Note: the PDK is modified. The flow below ran on ASAP7 with modified .lib files, in which the cells' delays, pin capacitances and power were randomly rescaled. The results are therefore not those of the original ASAP7. The other PDK files (.lef, .gds, wire RC) are unchanged.

## config.mk

```make
export PLATFORM = asap7
export DESIGN_NAME = fib_index_finder
export DESIGN_NICKNAME = d
export VERILOG_FILES = /design/src/rtl/fib_index_finder.sv
export SDC_FILE = /design/constraint.sdc
export NUM_CORES = 2
export LEC_CHECK = 0
export BC_NLDM_LIB_FILES = /design/modified/asap7sc7p5t_AO_RVT_FF_nldm_211120.lib /design/modified/asap7sc7p5t_INVBUF_RVT_FF_nldm_220122.lib /design/modified/asap7sc7p5t_OA_RVT_FF_nldm_211120.lib /design/modified/asap7sc7p5t_SIMPLE_RVT_FF_nldm_211120.lib /design/modified/asap7sc7p5t_SEQ_RVT_FF_nldm_220123.lib
export BUFFER_PORTS_ARGS = -buffer_cell BUFx2_ASAP7_75t_R
export CAP_MARGIN = 25
export CORE_ASPECT_RATIO = 0.7
export CORE_UTILIZATION = 30
export CORNER = BC
export DETAILED_ROUTE_END_ITERATION = 7
export GPL_TIMING_DRIVEN = 0
export PLACE_DENSITY_LB_ADDON = 0.3
export SLEW_MARGIN = 5
export SYNTH_ARGS = -nofsm -noshare
export SYNTH_HDL_FRONTEND = slang
export SYNTH_SLANG_ARGS = --single-unit
export TNS_END_PERCENT = 1
```

## constraint.sdc

```tcl
# times in ps, capacitances in fF
create_clock -name clk -period 850 [get_ports clk]
set_input_delay 170 -clock clk [delete_from_list [all_inputs] [get_ports clk]]
set_output_delay 170 -clock clk [all_outputs]
set_load 2 [all_outputs]
```

## src/rtl/fib_index_finder.sv

```systemverilog
// fib_index_finder: locates the smallest index n with F(n) == target for the
// extended Fibonacci sequence F(0)=F(1)=1, F(k)=(k-2)*F(k-1)+F(k-2).
// One index is examined per clock. The search stops early once the sequence
// passes the target, because the sequence never decreases.
//
// Handshake: start is a single-cycle request. It is accepted only when busy=0
// (IDLE or DONE), and target is captured on that same edge. busy stays high
// for the whole search. done rises together with valid found/n_out and holds
// them until the next accepted start; done drops on that start edge.
module fib_index_finder #(
  parameter int W  = 121,
  parameter int NW = 5
) (
  input  logic          clk,
  input  logic          reset,      // asynchronous, active-low
  input  logic          start,
  input  logic [W-1:0]  target,
  output logic          busy,
  output logic          done,
  output logic          found,
  output logic [NW-1:0] n_out,
  output logic [1:0]    dbg_state   // controller state, for observation only
);

  typedef enum logic [1:0] {
    S_IDLE   = 2'd0,
    S_SEARCH = 2'd1,
    S_DONE   = 2'd2
  } state_t;

  localparam logic [NW-1:0] K_LAST = '1;

  state_t        state_q, state_d;
  logic [W-1:0]  t_q, t_d;
  logic [W-1:0]  prev_q, prev_d;
  logic [W-1:0]  cur_q, cur_d;
  logic [NW-1:0] k_q, k_d;
  logic          ovf_q, ovf_d;
  logic          found_q, found_d;
  logic [NW-1:0] n_q, n_d;

  logic [NW-1:0]   km1;
  logic [W+NW-1:0] next_w;

  // Next sequence term (k-1)*F(k) + F(k-1), kept wide so overflow is visible.
  always_comb begin
    km1    = k_q - NW'(1);
    next_w = ({{NW{1'b0}}, cur_q} * {{W{1'b0}}, km1}) + {{NW{1'b0}}, prev_q};
  end

  // Controller next state and datapath updates.
  always_comb begin
    state_d = state_q;
    t_d     = t_q;
    prev_d  = prev_q;
    cur_d   = cur_q;
    k_d     = k_q;
    ovf_d   = ovf_q;
    found_d = found_q;
    n_d     = n_q;
    case (state_q)
      S_IDLE, S_DONE: begin
        if (start) begin
          state_d = S_SEARCH;
          t_d     = target;
          k_d     = NW'(1);
          prev_d  = W'(1);
          cur_d   = W'(1);
          ovf_d   = 1'b0;
          found_d = 1'b0;
          n_d     = '0;
        end
      end
      S_SEARCH: begin
        // A truncated value after overflow is meaningless, so overflow is
        // checked before any comparison against the target.
        if (ovf_q || (cur_q > t_q)) begin
          state_d = S_DONE;
          found_d = 1'b0;
          n_d     = '0;
        end else if (cur_q == t_q) begin
          state_d = S_DONE;
          found_d = 1'b1;
          // F(0)=F(1)=F(2)=1: the smallest matching index for 1 is 0.
          n_d     = (k_q == NW'(1)) ? '0 : k_q;
        end else if (k_q == K_LAST) begin
          state_d = S_DONE;
          found_d = 1'b0;
          n_d     = '0;
        end else begin
          prev_d = cur_q;
          cur_d  = next_w[W-1:0];
          k_d    = k_q + NW'(1);
          if (next_w[W+NW-1:W] != '0) ovf_d = 1'b1;
        end
      end
      default: state_d = S_IDLE;
    endcase
  end

  // State and datapath registers; reset aborts any search in progress.
  always_ff @(posedge clk or negedge reset) begin
    if (!reset) begin
      state_q <= S_IDLE;
      t_q     <= '0;
      prev_q  <= '0;
      cur_q   <= '0;
      k_q     <= '0;
      ovf_q   <= 1'b0;
      found_q <= 1'b0;
      n_q     <= '0;
    end else begin
      state_q <= state_d;
      t_q     <= t_d;
      prev_q  <= prev_d;
      cur_q   <= cur_d;
      k_q     <= k_d;
      ovf_q   <= ovf_d;
      found_q <= found_d;
      n_q     <= n_d;
    end
  end

  // Outputs are decoded straight from registers.
  always_comb begin
    busy      = (state_q == S_SEARCH);
    done      = (state_q == S_DONE);
    found     = found_q;
    n_out     = n_q;
    dbg_state = state_q;
  end

endmodule

```

## asap7_excerpts/config.mk

```make
# From asap7/config.mk (excerpt)
# A value set with ?= is a default, which the design's own settings replace.
export DONT_USE_CELLS          = *x1p*_ASAP7* *xp*_ASAP7*
export DONT_USE_CELLS          += SDF* ICG*
export IO_PLACER_H             ?= M4
export IO_PLACER_V             ?= M5
export MIN_ROUTING_LAYER       ?= M2
export MIN_CLK_ROUTING_LAYER   ?= M4
export MAX_ROUTING_LAYER       ?= M7
```

## asap7_excerpts/tech.lef

```lef
# From asap7/lef/asap7_tech_1x_201209.lef (excerpt)
LAYER M1
  TYPE ROUTING ;
  DIRECTION VERTICAL ;
  PITCH 0.036 ;
  WIDTH 0.018 ;
END M1
LAYER M2
  TYPE ROUTING ;
  DIRECTION HORIZONTAL ;
  WIDTH 0.018 ;
  PITCH 0.045 0.036 ;
END M2
LAYER M3
  TYPE ROUTING ;
  DIRECTION VERTICAL ;
  PITCH 0.036 ;
  WIDTH 0.018 ;
END M3
LAYER M4
  TYPE ROUTING ;
  DIRECTION HORIZONTAL ;
  PITCH 0.048 ;
  WIDTH 0.024 ;
END M4
LAYER M5
  TYPE ROUTING ;
  DIRECTION VERTICAL ;
  PITCH 0.048 ;
  WIDTH 0.024 ;
END M5
LAYER M6
  TYPE ROUTING ;
  DIRECTION HORIZONTAL ;
  PITCH 0.064 ;
  WIDTH 0.032 ;
END M6
LAYER M7
  TYPE ROUTING ;
  DIRECTION VERTICAL ;
  PITCH 0.064 ;
  WIDTH 0.032 ;
  TYPE ROUTING ;
  DIRECTION VERTICAL ;
END M7
# From asap7/lef/asap7sc7p5t_28_R_1x_220121a.lef (excerpt)
SITE asap7sc7p5t
  CLASS CORE ;
  SIZE 0.054 BY 0.270 ;
END asap7sc7p5t
```

## asap7_excerpts/setRC.tcl

```tcl
# From asap7/setRC.tcl (excerpt)
# Resistance in kohm and capacitance in fF, per um of wire. Final timing uses extracted values instead.
set_layer_rc -layer M2 -resistance 4.62311E-02 -capacitance 1.84542E-01
set_layer_rc -layer M3 -resistance 3.63251E-02 -capacitance 1.53955E-01
set_layer_rc -layer M4 -resistance 2.03083E-02 -capacitance 1.89434E-01
set_layer_rc -layer M5 -resistance 1.93005E-02 -capacitance 1.71593E-01
set_layer_rc -layer M6 -resistance 1.18619E-02 -capacitance 1.76146E-01
set_layer_rc -layer M7 -resistance 1.25311E-02 -capacitance 1.47030E-01
set_wire_rc -signal -resistance 3.23151E-02 -capacitance 1.73323E-01
set_wire_rc -clock -resistance 5.13971E-02 -capacitance 1.44549E-01
```

## asap7_excerpts/modified/cells.lib

```liberty
/* Modified .lib (not the original ASAP7 values) */
/* An excerpt, not the whole library; the values are the modified ones that the flow read. Cells:
   for some kinds of gate, the type with the most instances after synthesis. Some cells of the worst
   setup path after synthesis are included. Delay tables are given for some arcs of that path, cut
   to the rows and columns near its slews and loads. Of an arc's conditions, only those that set its
   delay on the path are kept. Further tables are examples, with their first few index points only.
   Units and nominal conditions, the same in each file, are given once. Other cells, attributes and
   tables are omitted. */
/* /design/modified/asap7sc7p5t_AO_RVT_FF_nldm_211120.lib (modified) */
library (asap7sc7p5t_AO_RVT_FF_nldm_211120) {
  delay_model : table_lookup;
  capacitive_load_unit (1,ff);
  leakage_power_unit : "1pW";
  time_unit : "1ps";
  voltage_unit : "1V";
  nom_voltage : 0.77;
  lu_table_template (delay_template_7x7_x1) {
    variable_1 : input_net_transition;
    variable_2 : total_output_net_capacitance;
  }
  cell (AO21x1_ASAP7_75t_R) {
    area : 0.08748;
    leakage_power () {
      value : 62.3315;
    }
    pin (Y) {
      direction : output;
      function : "(A1 * A2) + (B)";
      max_capacitance : 46.08;
    }
    pin (A1) {
      direction : input;
      capacitance : 0.551807;
    }
    pin (A2) {
      direction : input;
      capacitance : 0.564414;
    }
    pin (B) {
      direction : input;
      capacitance : 0.564672;
    }
  }
  cell (AO221x1_ASAP7_75t_R) {
    area : 0.1458;
    pin (Y) {
      direction : output;
      function : "(A1 * A2) + (B1 * B2) + (C)";
      max_capacitance : 46.08;
      timing () {
        related_pin : "B1";
        timing_sense : positive_unate;
        timing_type : combinational;
        when : "(A1 * !A2 * B2 * !C)";
        cell_rise (delay_template_7x7_x1) {
          index_1 ("10, 20");
          index_2 ("0.72, 1.44, 2.88");
          values ( \
            "20.8521, 23.8125, 28.8811", \
            "24.0521, 27.0037, 32.0708" \
          );
        }
      }
    }
    pin (A1) {
      direction : input;
      capacitance : 0.466714;
    }
    pin (A2) {
      direction : input;
      capacitance : 0.436289;
    }
    pin (B1) {
      direction : input;
      capacitance : 0.507687;
    }
    pin (B2) {
      direction : input;
      capacitance : 0.478452;
    }
    pin (C) {
      direction : input;
      capacitance : 0.475627;
    }
  }
}
/* /design/modified/asap7sc7p5t_INVBUF_RVT_FF_nldm_220122.lib (modified) */
library (asap7sc7p5t_INVBUF_RVT_FF_nldm_211120) {
  lu_table_template (delay_template_7x7_x1) {
    variable_1 : input_net_transition;
    variable_2 : total_output_net_capacitance;
  }
  cell (BUFx2_ASAP7_75t_R) {
    area : 0.0729;
    leakage_power () {
      value : 46.0987;
    }
    pin (Y) {
      direction : output;
      function : "A";
      max_capacitance : 92.16;
      timing () {
        related_pin : "A";
        timing_sense : positive_unate;
        timing_type : combinational;
        cell_rise (delay_template_7x7_x1) {
          index_1 ("5, 10, 20, 40");
          index_2 ("1.44, 2.88, 5.76, 11.52");
          values ( \
            "12.3197, 14.54, 18.477, 25.9266", \
            "13.8, 16.0146, 19.9541, 27.4023", \
            "16.4234, 18.6242, 22.5537, 30.0009", \
            "19.985, 22.2566, 26.1991, 33.7173" \
          );
        }
      }
    }
    pin (A) {
      direction : input;
      capacitance : 0.421241;
    }
  }
  cell (INVx1_ASAP7_75t_R) {
    area : 0.04374;
    leakage_power () {
      value : 23.8098;
    }
    pin (Y) {
      direction : output;
      function : "!A";
      max_capacitance : 46.08;
      timing () {
        related_pin : "A";
        timing_sense : negative_unate;
        timing_type : combinational;
        cell_rise (delay_template_7x7_x1) {
          index_1 ("5, 10");
          index_2 ("0.72, 1.44");
          values ( \
            "5.86879, 8.10032", \
            "7.5389, 10.0005" \
          );
        }
      }
    }
    pin (A) {
      direction : input;
      capacitance : 0.526461;
    }
  }
}
/* /design/modified/asap7sc7p5t_OA_RVT_FF_nldm_211120.lib (modified) */
library (asap7sc7p5t_OA_RVT_FF_nldm_211120) {
  lu_table_template (delay_template_7x7_x1) {
    variable_1 : input_net_transition;
    variable_2 : total_output_net_capacitance;
  }
  cell (OA21x2_ASAP7_75t_R) {
    area : 0.10206;
    pin (Y) {
      direction : output;
      function : "(A1 * B) + (A2 * B)";
      max_capacitance : 92.16;
      timing () {
        related_pin : "A2";
        timing_sense : positive_unate;
        timing_type : combinational;
        cell_rise (delay_template_7x7_x1) {
          index_1 ("5, 10, 20, 40");
          index_2 ("1.44, 2.88, 5.76");
          values ( \
            "15.3664, 17.9312, 22.3459", \
            "16.7585, 19.3229, 23.7327", \
            "19.512, 22.0697, 26.4815", \
            "23.2791, 25.9036, 30.3844" \
          );
        }
      }
    }
    pin (A1) {
      direction : input;
      capacitance : 0.426666;
    }
    pin (A2) {
      direction : input;
      capacitance : 0.447458;
    }
    pin (B) {
      direction : input;
      capacitance : 0.439061;
    }
  }
  cell (OAI21x1_ASAP7_75t_R) {
    area : 0.11664;
    leakage_power () {
      value : 92.4903;
    }
    pin (Y) {
      direction : output;
      function : "(!A1 * !A2) + (!B)";
      max_capacitance : 46.08;
    }
    pin (A1) {
      direction : input;
      capacitance : 0.855055;
    }
    pin (A2) {
      direction : input;
      capacitance : 0.744455;
    }
    pin (B) {
      direction : input;
      capacitance : 0.951434;
    }
  }
}
/* /design/modified/asap7sc7p5t_SIMPLE_RVT_FF_nldm_211120.lib (modified) */
library (asap7sc7p5t_SIMPLE_RVT_FF_nldm_250407) {
  lu_table_template (delay_template_7x7) {
    variable_1 : input_net_transition;
    variable_2 : total_output_net_capacitance;
  }
  power_lut_template (power_template_7x7) {
    variable_1 : input_transition_time;
    variable_2 : total_output_net_capacitance;
  }
  cell (AND2x2_ASAP7_75t_R) {
    area : 0.08748;
    cell_leakage_power : 102.356;
    leakage_power () {
      value : 102.356;
    }
    pin (Y) {
      direction : output;
      function : "(A * B)";
      max_capacitance : 92.16;
    }
    pin (A) {
      direction : input;
      capacitance : 0.520285;
    }
    pin (B) {
      direction : input;
      capacitance : 0.53085;
    }
  }
  cell (AND4x1_ASAP7_75t_R) {
    area : 0.10206;
    pin (Y) {
      direction : output;
      function : "(A * B * C * D)";
      max_capacitance : 46.08;
      timing () {
        related_pin : "C";
        timing_sense : positive_unate;
        timing_type : combinational;
        cell_rise (delay_template_7x7) {
          index_1 ("10, 20, 40");
          index_2 ("0.72, 1.44, 2.88, 5.76, 11.52");
          values ( \
            "31.8707, 36.0586, 43.0672, 55.243, 77.7658", \
            "33.9538, 38.1309, 45.1343, 57.323, 79.8466", \
            "37.1417, 41.4529, 48.6128, 60.9696, 83.6089" \
          );
        }
      }
    }
    pin (A) {
      direction : input;
      capacitance : 0.604983;
    }
    pin (B) {
      direction : input;
      capacitance : 0.56475;
    }
    pin (C) {
      direction : input;
      capacitance : 0.563142;
    }
    pin (D) {
      direction : input;
      capacitance : 0.579652;
    }
  }
  cell (FAx1_ASAP7_75t_R) {
    area : 0.20412;
    cell_leakage_power : 117.798;
    leakage_power () {
      value : 117.798;
    }
    pin (CON) {
      direction : output;
      function : "(!A * !B) + (!A * !CI) + (!B * !CI)";
      max_capacitance : 46.08;
      internal_power () {
        related_pin : "CI";
        rise_power (power_template_7x7) {
          index_1 ("5, 10");
          index_2 ("0.72, 1.44, 2.88");
          values ( \
            "0.518692, 0.522265, 0.524896", \
            "0.511059, 0.516661, 0.521499" \
          );
        }
      }
    }
    pin (SN) {
      direction : output;
      function : "(A * B * !CI) + (A * !B * CI) + (!A * B * CI) + (!A * !B * !CI)";
      max_capacitance : 46.08;
      timing () {
        related_pin : "CON";
        timing_sense : negative_unate;
        timing_type : combinational_rise;
        when : "(!A * !B * CI)";
        cell_rise (delay_template_7x7) {
          index_1 ("20, 40, 80");
          index_2 ("1.44, 2.88");
          values ( \
            "19.703, 26.6377", \
            "25.6856, 34.4151", \
            "33.7149, 45.4488" \
          );
        }
      }
    }
    pin (A) {
      direction : input;
      capacitance : 1.75722;
    }
    pin (B) {
      direction : input;
      capacitance : 1.9281;
    }
    pin (CI) {
      direction : input;
      capacitance : 1.42011;
    }
  }
  cell (NAND2x1_ASAP7_75t_R) {
    area : 0.08748;
    cell_leakage_power : 49.6555;
    leakage_power () {
      value : 49.6555;
    }
    pin (Y) {
      direction : output;
      function : "(!A) + (!B)";
      max_capacitance : 46.08;
      timing () {
        related_pin : "B";
        timing_sense : negative_unate;
        timing_type : combinational;
        cell_rise (delay_template_7x7) {
          index_1 ("10, 20, 40");
          index_2 ("0.72, 1.44");
          values ( \
            "7.56975, 9.6189", \
            "9.74481, 12.4548", \
            "12.9298, 16.4803" \
          );
        }
      }
    }
    pin (A) {
      direction : input;
      capacitance : 1.10056;
    }
    pin (B) {
      direction : input;
      capacitance : 1.10216;
    }
  }
  cell (NOR2x1_ASAP7_75t_R) {
    area : 0.08748;
    cell_leakage_power : 27.5237;
    leakage_power () {
      value : 27.5237;
    }
    pin (Y) {
      direction : output;
      function : "(!A * !B)";
      max_capacitance : 46.08;
      timing () {
        related_pin : "B";
        timing_sense : negative_unate;
        timing_type : combinational;
        cell_fall (delay_template_7x7) {
          index_1 ("20, 40");
          index_2 ("1.44, 2.88");
          values ( \
            "13.8261, 18.8885", \
            "17.5654, 24.209" \
          );
        }
      }
      internal_power () {
        related_pin : "B";
        rise_power (power_template_7x7) {
          index_1 ("5, 10, 20");
          index_2 ("0.72, 1.44, 2.88");
          values ( \
            "0.751782, 0.769156, 0.783129", \
            "0.732466, 0.746874, 0.765861", \
            "0.729053, 0.736363, 0.748472" \
          );
        }
      }
    }
    pin (A) {
      direction : input;
      capacitance : 0.729925;
    }
    pin (B) {
      direction : input;
      capacitance : 0.739807;
    }
  }
  cell (OR2x2_ASAP7_75t_R) {
    area : 0.08748;
    cell_leakage_power : 58.7395;
    leakage_power () {
      value : 58.7395;
    }
    pin (Y) {
      direction : output;
      function : "(A) + (B)";
      max_capacitance : 92.16;
    }
    pin (A) {
      direction : input;
      capacitance : 0.476519;
    }
    pin (B) {
      direction : input;
      capacitance : 0.474795;
    }
  }
  cell (OR5x1_ASAP7_75t_R) {
    area : 0.11664;
    pin (Y) {
      direction : output;
      function : "(A) + (B) + (C) + (D) + (E)";
      max_capacitance : 46.08;
      timing () {
        related_pin : "E";
        timing_sense : positive_unate;
        timing_type : combinational;
        cell_rise (delay_template_7x7) {
          index_1 ("5, 10, 20");
          index_2 ("0.72, 1.44, 2.88");
          values ( \
            "14.5612, 16.9231, 21.1219", \
            "16.1585, 18.5101, 22.705", \
            "19.248, 21.5725, 25.7456" \
          );
        }
      }
    }
    pin (A) {
      direction : input;
      capacitance : 0.470892;
    }
    pin (B) {
      direction : input;
      capacitance : 0.433657;
    }
    pin (C) {
      direction : input;
      capacitance : 0.431993;
    }
    pin (D) {
      direction : input;
      capacitance : 0.43233;
    }
    pin (E) {
      direction : input;
      capacitance : 0.466169;
    }
  }
  cell (TIEHIx1_ASAP7_75t_R) {
    area : 0.04374;
    cell_leakage_power : 0.795658;
    leakage_power () {
      value : 0.795658;
    }
    pin (H) {
      direction : output;
      function : "1";
    }
  }
  cell (XOR2x2_ASAP7_75t_R) {
    area : 0.16038;
    cell_leakage_power : 118.29;
    leakage_power () {
      value : 118.29;
    }
    pin (Y) {
      direction : output;
      function : "(A * !B) + (!A * B)";
      max_capacitance : 92.16;
      timing () {
        related_pin : "B";
        timing_sense : non_unate;
        timing_type : combinational;
        cell_rise (delay_template_7x7) {
          index_1 ("5, 10, 20");
          index_2 ("1.44, 2.88, 5.76, 11.52");
          values ( \
            "28.9827, 32.1769, 37.643, 47.4452", \
            "30.9784, 34.1817, 39.634, 49.4401", \
            "34.5898, 37.7904, 43.2455, 53.0461" \
          );
        }
      }
    }
    pin (A) {
      direction : input;
      capacitance : 0.746869;
    }
    pin (B) {
      direction : input;
      capacitance : 0.811305;
    }
  }
}
/* /design/modified/asap7sc7p5t_SEQ_RVT_FF_nldm_220123.lib (modified) */
library (asap7sc7p5t_SEQ_RVT_FF_nldm_220123) {
  lu_table_template (delay_template_7x7) {
    variable_1 : input_net_transition;
    variable_2 : total_output_net_capacitance;
  }
  power_lut_template (passive_power_template_7x1) {
    variable_1 : input_transition_time;
  }
  cell (DFFASRHQNx1_ASAP7_75t_R) {
    area : 0.37908;
    leakage_power () {
      value : 188.764;
    }
    pin (QN) {
      direction : output;
      function : "IQN";
      max_capacitance : 46.08;
      timing () {
        related_pin : "CLK";
        timing_sense : non_unate;
        timing_type : rising_edge;
        cell_rise (delay_template_7x7) {
          index_1 ("5, 10, 20");
          index_2 ("2.88, 5.76");
          values ( \
            "63.4384, 76.6973", \
            "65.5318, 78.7879", \
            "69.2413, 82.5015" \
          );
        }
      }
    }
    pin (CLK) {
      direction : input;
      capacitance : 0.422648;
      internal_power () {
        when : "(!D * !RESETN * !SETN * !QN)";
        rise_power (passive_power_template_7x1) {
          index_1 ("5, 10");
          values ( \
            "0.46161, 0.454931" \
          );
        }
      }
    }
    pin (D) {
      direction : input;
      capacitance : 0.52368;
    }
    pin (RESETN) {
      direction : input;
      capacitance : 0.674444;
    }
    pin (SETN) {
      direction : input;
      capacitance : 0.978146;
    }
    ff (IQN,IQNN) {
      clear : "!SETN";
      clocked_on : "CLK";
      next_state : "!D";
      preset : "!RESETN";
    }
  }
}
```

Results with the modified .lib:
# Yosys cells after proc, flatten, opt, wreduce, memory -nomap -nowiden
# Cells that the tools add are included.
dict set report word_totals {
  wordCells 69
  out_inout_bits 10
  in_bits 124
  ff_bits 377
}
dict set report classes {
  eq_ne 11
  n_mux 35
  n_lt_le_gt_ge 1
  n_addsub 3
  n_reduce_logical 10
  multipliers 1
}
# op n
set op_table {}
lappend op_table {{$mux 121} 7}
lappend op_table {{$pmux 121 s2} 2}
lappend op_table {{$add 126x121->126} 1}
lappend op_table {{$mul 121x5->126} 1}
lappend op_table {{$eq 121x121->1} 1}
lappend op_table {{$gt 121x121->1} 1}
lappend op_table {{$mux 5} 9}
lappend op_table {{$pmux 5 s2} 2}
lappend op_table {{$mux 1} 8}
lappend op_table {{$mux 2} 4}
lappend op_table {{$ne 2x2->1 const B} 4}
lappend op_table {{$reduce_and 6->1} 1}
lappend op_table {{$add 5x1->5 const B} 1}
lappend op_table {{$eq 5x1->1 const B} 1}
lappend op_table {{$eq 5x5->1 const B} 1}
lappend op_table {{$reduce_and 5->1} 1}
lappend op_table {{$reduce_bool 5->1} 1}
lappend op_table {{$sub 5x1->5 const B} 1}
lappend op_table {{$ne 4x1->1 const B} 1}
lappend op_table {{$pmux 1 s2} 2}
lappend op_table {{$pmux 2 s2} 1}
lappend op_table {{$reduce_and 2->1} 2}
lappend op_table {{$reduce_and 3->1} 1}
lappend op_table {{$eq 2x1->1 const B} 1}
lappend op_table {{6 further kinds} 6}

# Logic depth before layout (Yosys ltp)
dict set report depth {
  ltp_word 9
  ltp_mapped 24
  ltp_nobuf 22
}

# Worst setup path after synthesis
# No wires, ideal clock.
dict set report synth_path {
  path_type {register -> register}
  startpoint {register k_q[1]}
  endpoint {register cur_q[118]}
  path_stages_with_launch 22
  setup_ps 20.4
  arrival_time_ps 761.9
  required_ps 829.6
  slack_ps 67.7
  path_cell_list {DFFASRHQNx1 > AND4x1 > XOR2x2 > BUFx2 > BUFx2 > NOR2x1 > FAx1 > FAx1 > FAx1 > XOR2x2 > AND4x1 > AND4x1 > AND2x2 > OA21x2 > OR3x2 > AND4x1 > OR5x1 > AO31x2 > AO221x1 > AND4x1 > AOI21x1 > NAND2x1}
}
dict set report synth_via {
  elab_chain_cells 7
}
# item line
set synth_lines {}
lappend synth_lines {{start: declaration} 37} ;# logic [NW-1:0] k_q, k_d;
lappend synth_lines {{start signal: assignment} 117} ;# k_q <= k_d;
lappend synth_lines {{$sub 5x1->5} 47} ;# km1 = k_q - NW'(1);
lappend synth_lines {{$mul 121x5->126} 48} ;# next_w = ({{NW{1'b0}}, cur_q} * {{W{1'b0}}, km1}) + {{NW{1'b0}}, prev_q};
lappend synth_lines {{$add 126x121->126} 48}
lappend synth_lines {{$mux 121} 86} ;# end else if (k_q == K_LAST) begin
lappend synth_lines {{$mux 121} 81} ;# end else if (cur_q == t_q) begin
lappend synth_lines {{$mux 121} 77} ;# if (ovf_q || (cur_q > t_q)) begin
lappend synth_lines {{$pmux 121 s2} 61} ;# case (state_q)
lappend synth_lines {{end signal: assignment} 116} ;# cur_q <= cur_d;
lappend synth_lines {{end: declaration} 36} ;# logic [W-1:0] cur_q, cur_d;
# Parallel ways exist; a longest one is shown, timed or not. The select of a mux whose other input is x is not followed.
# A chain may end at the register's enable or synchronous reset.

# Final worst setup path
dict set report layout_path {
  startpoint {register k_q[0]}
  endpoint {register cur_q[118]}
}
# Same word-level chain as after synthesis.

# The excerpt's cells in the synthesized netlist
# cell_type n area_um2
set synth_cell_usage {}
lappend synth_cell_usage {NOR2x1 476 41.640}
lappend synth_cell_usage {FAx1 474 96.753}
lappend synth_cell_usage {INVx1 417 18.240}
lappend synth_cell_usage {DFFASRHQNx1 377 142.913}
lappend synth_cell_usage {BUFx2 282 20.558}
lappend synth_cell_usage {NAND2x1 272 23.795}
lappend synth_cell_usage {OR2x2 270 23.620}
lappend synth_cell_usage {AO21x1 269 23.532}
lappend synth_cell_usage {AND2x2 206 18.021}
lappend synth_cell_usage {OAI21x1 189 22.045}
lappend synth_cell_usage {XOR2x2 163 26.142}
lappend synth_cell_usage {OA21x2 156 15.921}
lappend synth_cell_usage {AND4x1 55 5.613}
lappend synth_cell_usage {AO221x1 32 4.666}
lappend synth_cell_usage {OR5x1 5 0.583}
lappend synth_cell_usage {TIEHIx1 1 0.044}
lappend synth_cell_usage {{other types (33)} 998 123.857}
lappend synth_cell_usage {total 4642 607.942}

# Slew, load and delay along the worst setup path after synthesis
# No wires, ideal clock.
dict set report synth_launch {
  path_type {register -> register}
  launch_clk_at_ps 0.0
}
# cell_type arc edges input_slew_ps fanout output_load_fF arc_delay_ps
set synth_path_arcs {}
lappend synth_path_arcs {DFFASRHQNx1 CLK->QN rise->rise 0.0 6 3.19 62.8}
lappend synth_path_arcs {AND4x1 B->Y rise->rise 40.0 1 0.81 38.7}
lappend synth_path_arcs {XOR2x2 B->Y rise->rise 16.8 6 4.06 38.9}
lappend synth_path_arcs {BUFx2 A->Y rise->rise 20.8 10 4.27 20.7}
lappend synth_path_arcs {BUFx2 A->Y rise->rise 15.3 10 7.40 23.4}
lappend synth_path_arcs {NOR2x1 B->Y rise->fall 23.9 1 1.93 16.4}
lappend synth_path_arcs {FAx1 B->SN fall->rise 19.0 1 1.93 52.4}
lappend synth_path_arcs {FAx1 B->CON rise->fall 56.0 1 1.76 35.2}
lappend synth_path_arcs {FAx1 CON->SN fall->rise 43.3 1 1.93 29.4}
lappend synth_path_arcs {FAx1 B->SN rise->fall 58.5 6 3.67 96.4}
lappend synth_path_arcs {XOR2x2 A->Y fall->rise 74.4 5 3.48 48.5}
lappend synth_path_arcs {AND4x1 C->Y rise->rise 19.8 5 3.19 46.4}
lappend synth_path_arcs {AND4x1 C->Y rise->rise 36.2 2 0.97 38.0}
lappend synth_path_arcs {AND2x2 B->Y rise->rise 17.9 2 0.97 25.1}
lappend synth_path_arcs {OA21x2 A2->Y rise->rise 10.6 2 0.97 16.1}
lappend synth_path_arcs {OR3x2 B->Y rise->rise 7.7 4 2.92 15.2}
lappend synth_path_arcs {AND4x1 D->Y rise->rise 11.5 2 0.98 33.8}
lappend synth_path_arcs {OR5x1 E->Y rise->rise 17.6 2 1.56 21.2}
lappend synth_path_arcs {AO31x2 A2->Y rise->rise 13.0 3 1.87 20.6}
lappend synth_path_arcs {AO221x1 B1->Y rise->rise 12.6 2 1.34 24.2}
lappend synth_path_arcs {AND4x1 D->Y rise->rise 15.4 2 1.59 37.8}
lappend synth_path_arcs {AOI21x1 A1->Y rise->fall 22.7 1 1.10 12.6}
lappend synth_path_arcs {NAND2x1 B->Y fall->rise 15.3 1 0.52 8.1}
dict set report synth_path_end {
  arrival_time_ps 761.9
  required_ps 829.6
  slack_ps 67.7
}

Results with the modified .lib:
==> summary.txt <==
Outcome
  – Status: complete, but fails checks
  – Failing checks: slew limit

Finish
  – Most common cell after layout, fill and taps aside: NOR2x1
  – Diode count: 0
  – Most frequent cells in the layout: NOR2x1 (476), FAx1 (474), INVx1 (417), BUFx2 (404)
  – Area delta synth->final: 10.53%
  – Design area: 671.9 um2
  – Core Util, Final: 0.3332
  – Nets: 5891
  – Non-Filler Instances: 5731
  – Share of cells above drive strength 1: 0.3415

Power and ir drop
  – PwrDens: 7035 nW/um2
  – Maximum vdd drop: 2.364 mV
  – P_leak: 334.6 nW
  – Tot Pwr: 4.727 mW

Timing
  – Clk_skew: 13.71 ps
  – F_max: 1195 MHz
  – Final Cycle Share: 0.9848
  – Final setup violation count: 0
  – Worst hold margin: 47.20 ps
  – Final Hold Viols: 0
  – RSZ-0062 raised after global routing: true
  – Final max-slew violation count: 89
  – Slew headroom: -0.08997
  – Worst-Margin Slew: 348.8 ps
  – Setup ws final: 12.94 ps
  – Setup TNS: 0 ps
  – Final min period: 837.1 ps

Clock tree
  – Clock root buffer: BUFx16f
  – Clock-pin slew on the worst setup and hold paths: 20 ps
  – Clock Latency Late Sink: 71 ps
  – H-tree depth: 1
  – CTS max path bufs: 3
  – Clock sink total: 377
  – CTS tree: built
  – TritonCTS Buffers: 27

Critical path
  – Critical-path maximum fanout: 10
  – Flop2flop setup slack: 13 ps
  – CP Capture Type: register
  – Critical-path top delay cell: FAx1
  – CP arrival: 882 ps
  – Worst path cell trace: BUFx2, XOR2x2, BUFx2, BUFx2, OR2x2, FAx1, INVx1, FAx1, FAx1, MAJx2, AO211x2, AO221x1, AOI21x1, OA21x2, OR3x2, AND4x1, OR5x1, AO31x2, AO221x1, AND4x1, OR4x1, NAND2x1
  – Crit path required time: 895 ps
  – CP max stage delay: 90 ps
  – Crit Path Class: reg2reg
  – Crit path launch type: register

Floorplanning
  – Starting Density: 0.3015
  – Die Area: 2213 um2
  – Core Region: 2016 um2
  – Row Count: 139
  – Io pins: 134
  – Die height: 39.66 um
  – Die width: 55.80 um

Route
  – First-pass iteration count of the detailed router: 4
  – Detailed Route WL: 19520 um
  – Antenna-violating nets left: 0
  – Vias per cell: 8.200
  – DR WL/cell: 3.406 um
  – Drt drc: 0
  – First DRT Iteration DRCs: 1194
  – Vias: 46990

Place
  – Pre-CTS setup slack: -53.30 ps
  – Placed cells: 5573
  – DP Area: 647.7 um2
  – I/O Buffers: 132
  – Placer Congestion: 0.6432
  – Post-DP HPWL: 15920 um

Synthesis
  – Seq/Total Area, Yosys: 0.2351
  – Syn Area/Cell: 0.1310 um2
  – Synth top area share: 0.2351
  – Post-Syn Instances: 4642
  – Distinct cells, synth: 49
  – Most used DFF post-synth: DFFASRHQNx1
  – Async SR Flop Fraction: 1.000
  – #FFs+latches synth: 377
  – Netlist Area Pre-Place: 607.9 um2
  – YS warnings: 1
  – Ranking of synthesized cells by area: DFFASRHQNx1 (24%), FAx1 (16%), NOR2x1 (6.8%)
  – Area leader, netlist: DFFASRHQNx1

Flow run
  – Maxcap violations: 0

Global routing
  – Maximum number of pins on one net before global-route repair: 123
  – GRT Residual Overflow: 0
  – First-pass GRT wire length: 27300 um
  – Total Routing Usage GR: 0.1031
  – Vias in the first global route: 39830

Worst hold path
  – HP Class: reg2reg
[Yosys cell counts, types with 6 or more instances]
cell	count
OA21x2	156
MAJx2	187
OR4x1	17
AND5x1	15
OA211x2	49
OA222x2	8
OA22x2	10
AO221x1	32
BUFx2	282
AO21x1	269
NAND2x1	272
XNOR2x2	148
AO22x1	109
OAI22x1	42
OR2x2	270
DFFASRHQNx1	377
INVx1	417
OAI21x1	189
AND2x2	206
NAND3x1	7
FAx1	474
AND3x1	136
NOR2x1	476
AOI21x1	33
XOR2x2	163
AND4x1	55
AOI22x1	22
AOI221x1	6
BUFx3	15
OR3x1	151
NOR3x1	8
[registers in the layout, indices dropped and copies added (netlist names)]
name,cells
prev_q,121
t_q,121
n_out,5
cur_q,121
dbg_state,2
found,1
ovf_q,1
k_q,5
[kinds of logic after synthesis]
logic type                 share of synthesized area
AOI/OAI and AO/OA                             0.1776
other                                     0.00007195
buffers and inverters                        0.06715
xor gates and xnor gates                     0.08291
DFF                                           0.2351
and+or+nand+nor                               0.2377
adders and majority gates                     0.1995
[layer usage]
metal | wire length (um) | track usage | part of all wire | vias to the layer above
M7 | 4 | 0.0002001 | 0.00020 | -
M6 | 5 | 0.00002767 | 0.00026 | 3
M5 | 220 | 0.007282 | 0.011 | 11
M4 | 3274 | 0.05588 | 0.17 | 227
M3 | 7734 | 0.1664 | 0.40 | 3829
M2 | 8282 | 0.2835 | 0.42 | 27710
M1 | - | - | - | 15220
[area by class of cell]
type	instances	area [um2]
clock inverter	16	2.202
multi-input combinational	3544	424.2
fill	9573	1345
buffer	302	22.72
sequential	377	142.9
tap	419	12.22
clock buffer	32	11.91
timing repair buffer	246	20.98
inverter	418	18.31
tie	377	16.49
[report_power, final]
group / internal (mW) / switching, mW / leakage, nW
sequential: 1.05 / 0.141 / 39.2
clock: 0.338 / 0.255 / 7.39
combinational: 1.29 / 1.66 / 288
total: 2.67 / 2.05 / 335
[path summary, 6_finish.rpt]
check | startpoint | endpoint | cells past startpoint
max in group asynchronous | reset | cur_q[83] | 5
setup / recovery | k_q[0] | cur_q[118] | 22
min in group asynchronous | reset | t_q[64] | 3
hold reg to reg | n_out[0] | n_out[0] | 1
hold / removal | n_out[0] | n_out[0] | 1
setup reg to reg | k_q[0] | cur_q[118] | 22
[repair_timing]
item / 4_1_cts / 5_1_grt
hold buffers: 0 / 0
resized for setup: 2 / 13
pin swaps: 79 / 68
endpoints found under the setup margin: 36 / 27
setup buffers: 66 / 43
[worst max-delay path: cells and delay by family, from the launching register on]
| family | cells | cell delay, ps |
|---|---|---|
| buffers and inverters | 4 | 106 |
| adder cells (fa/ha/maj) | 4 | 237 |
| flip-flops | 1 | 73 |
| AO/OA/AOI/OAI | 6 | 150 |
| AND/OR/NAND/NOR | 7 | 203 |
| XOR/XNOR | 1 | 29 |
Note: power is estimated with default switching activity, not from simulation.
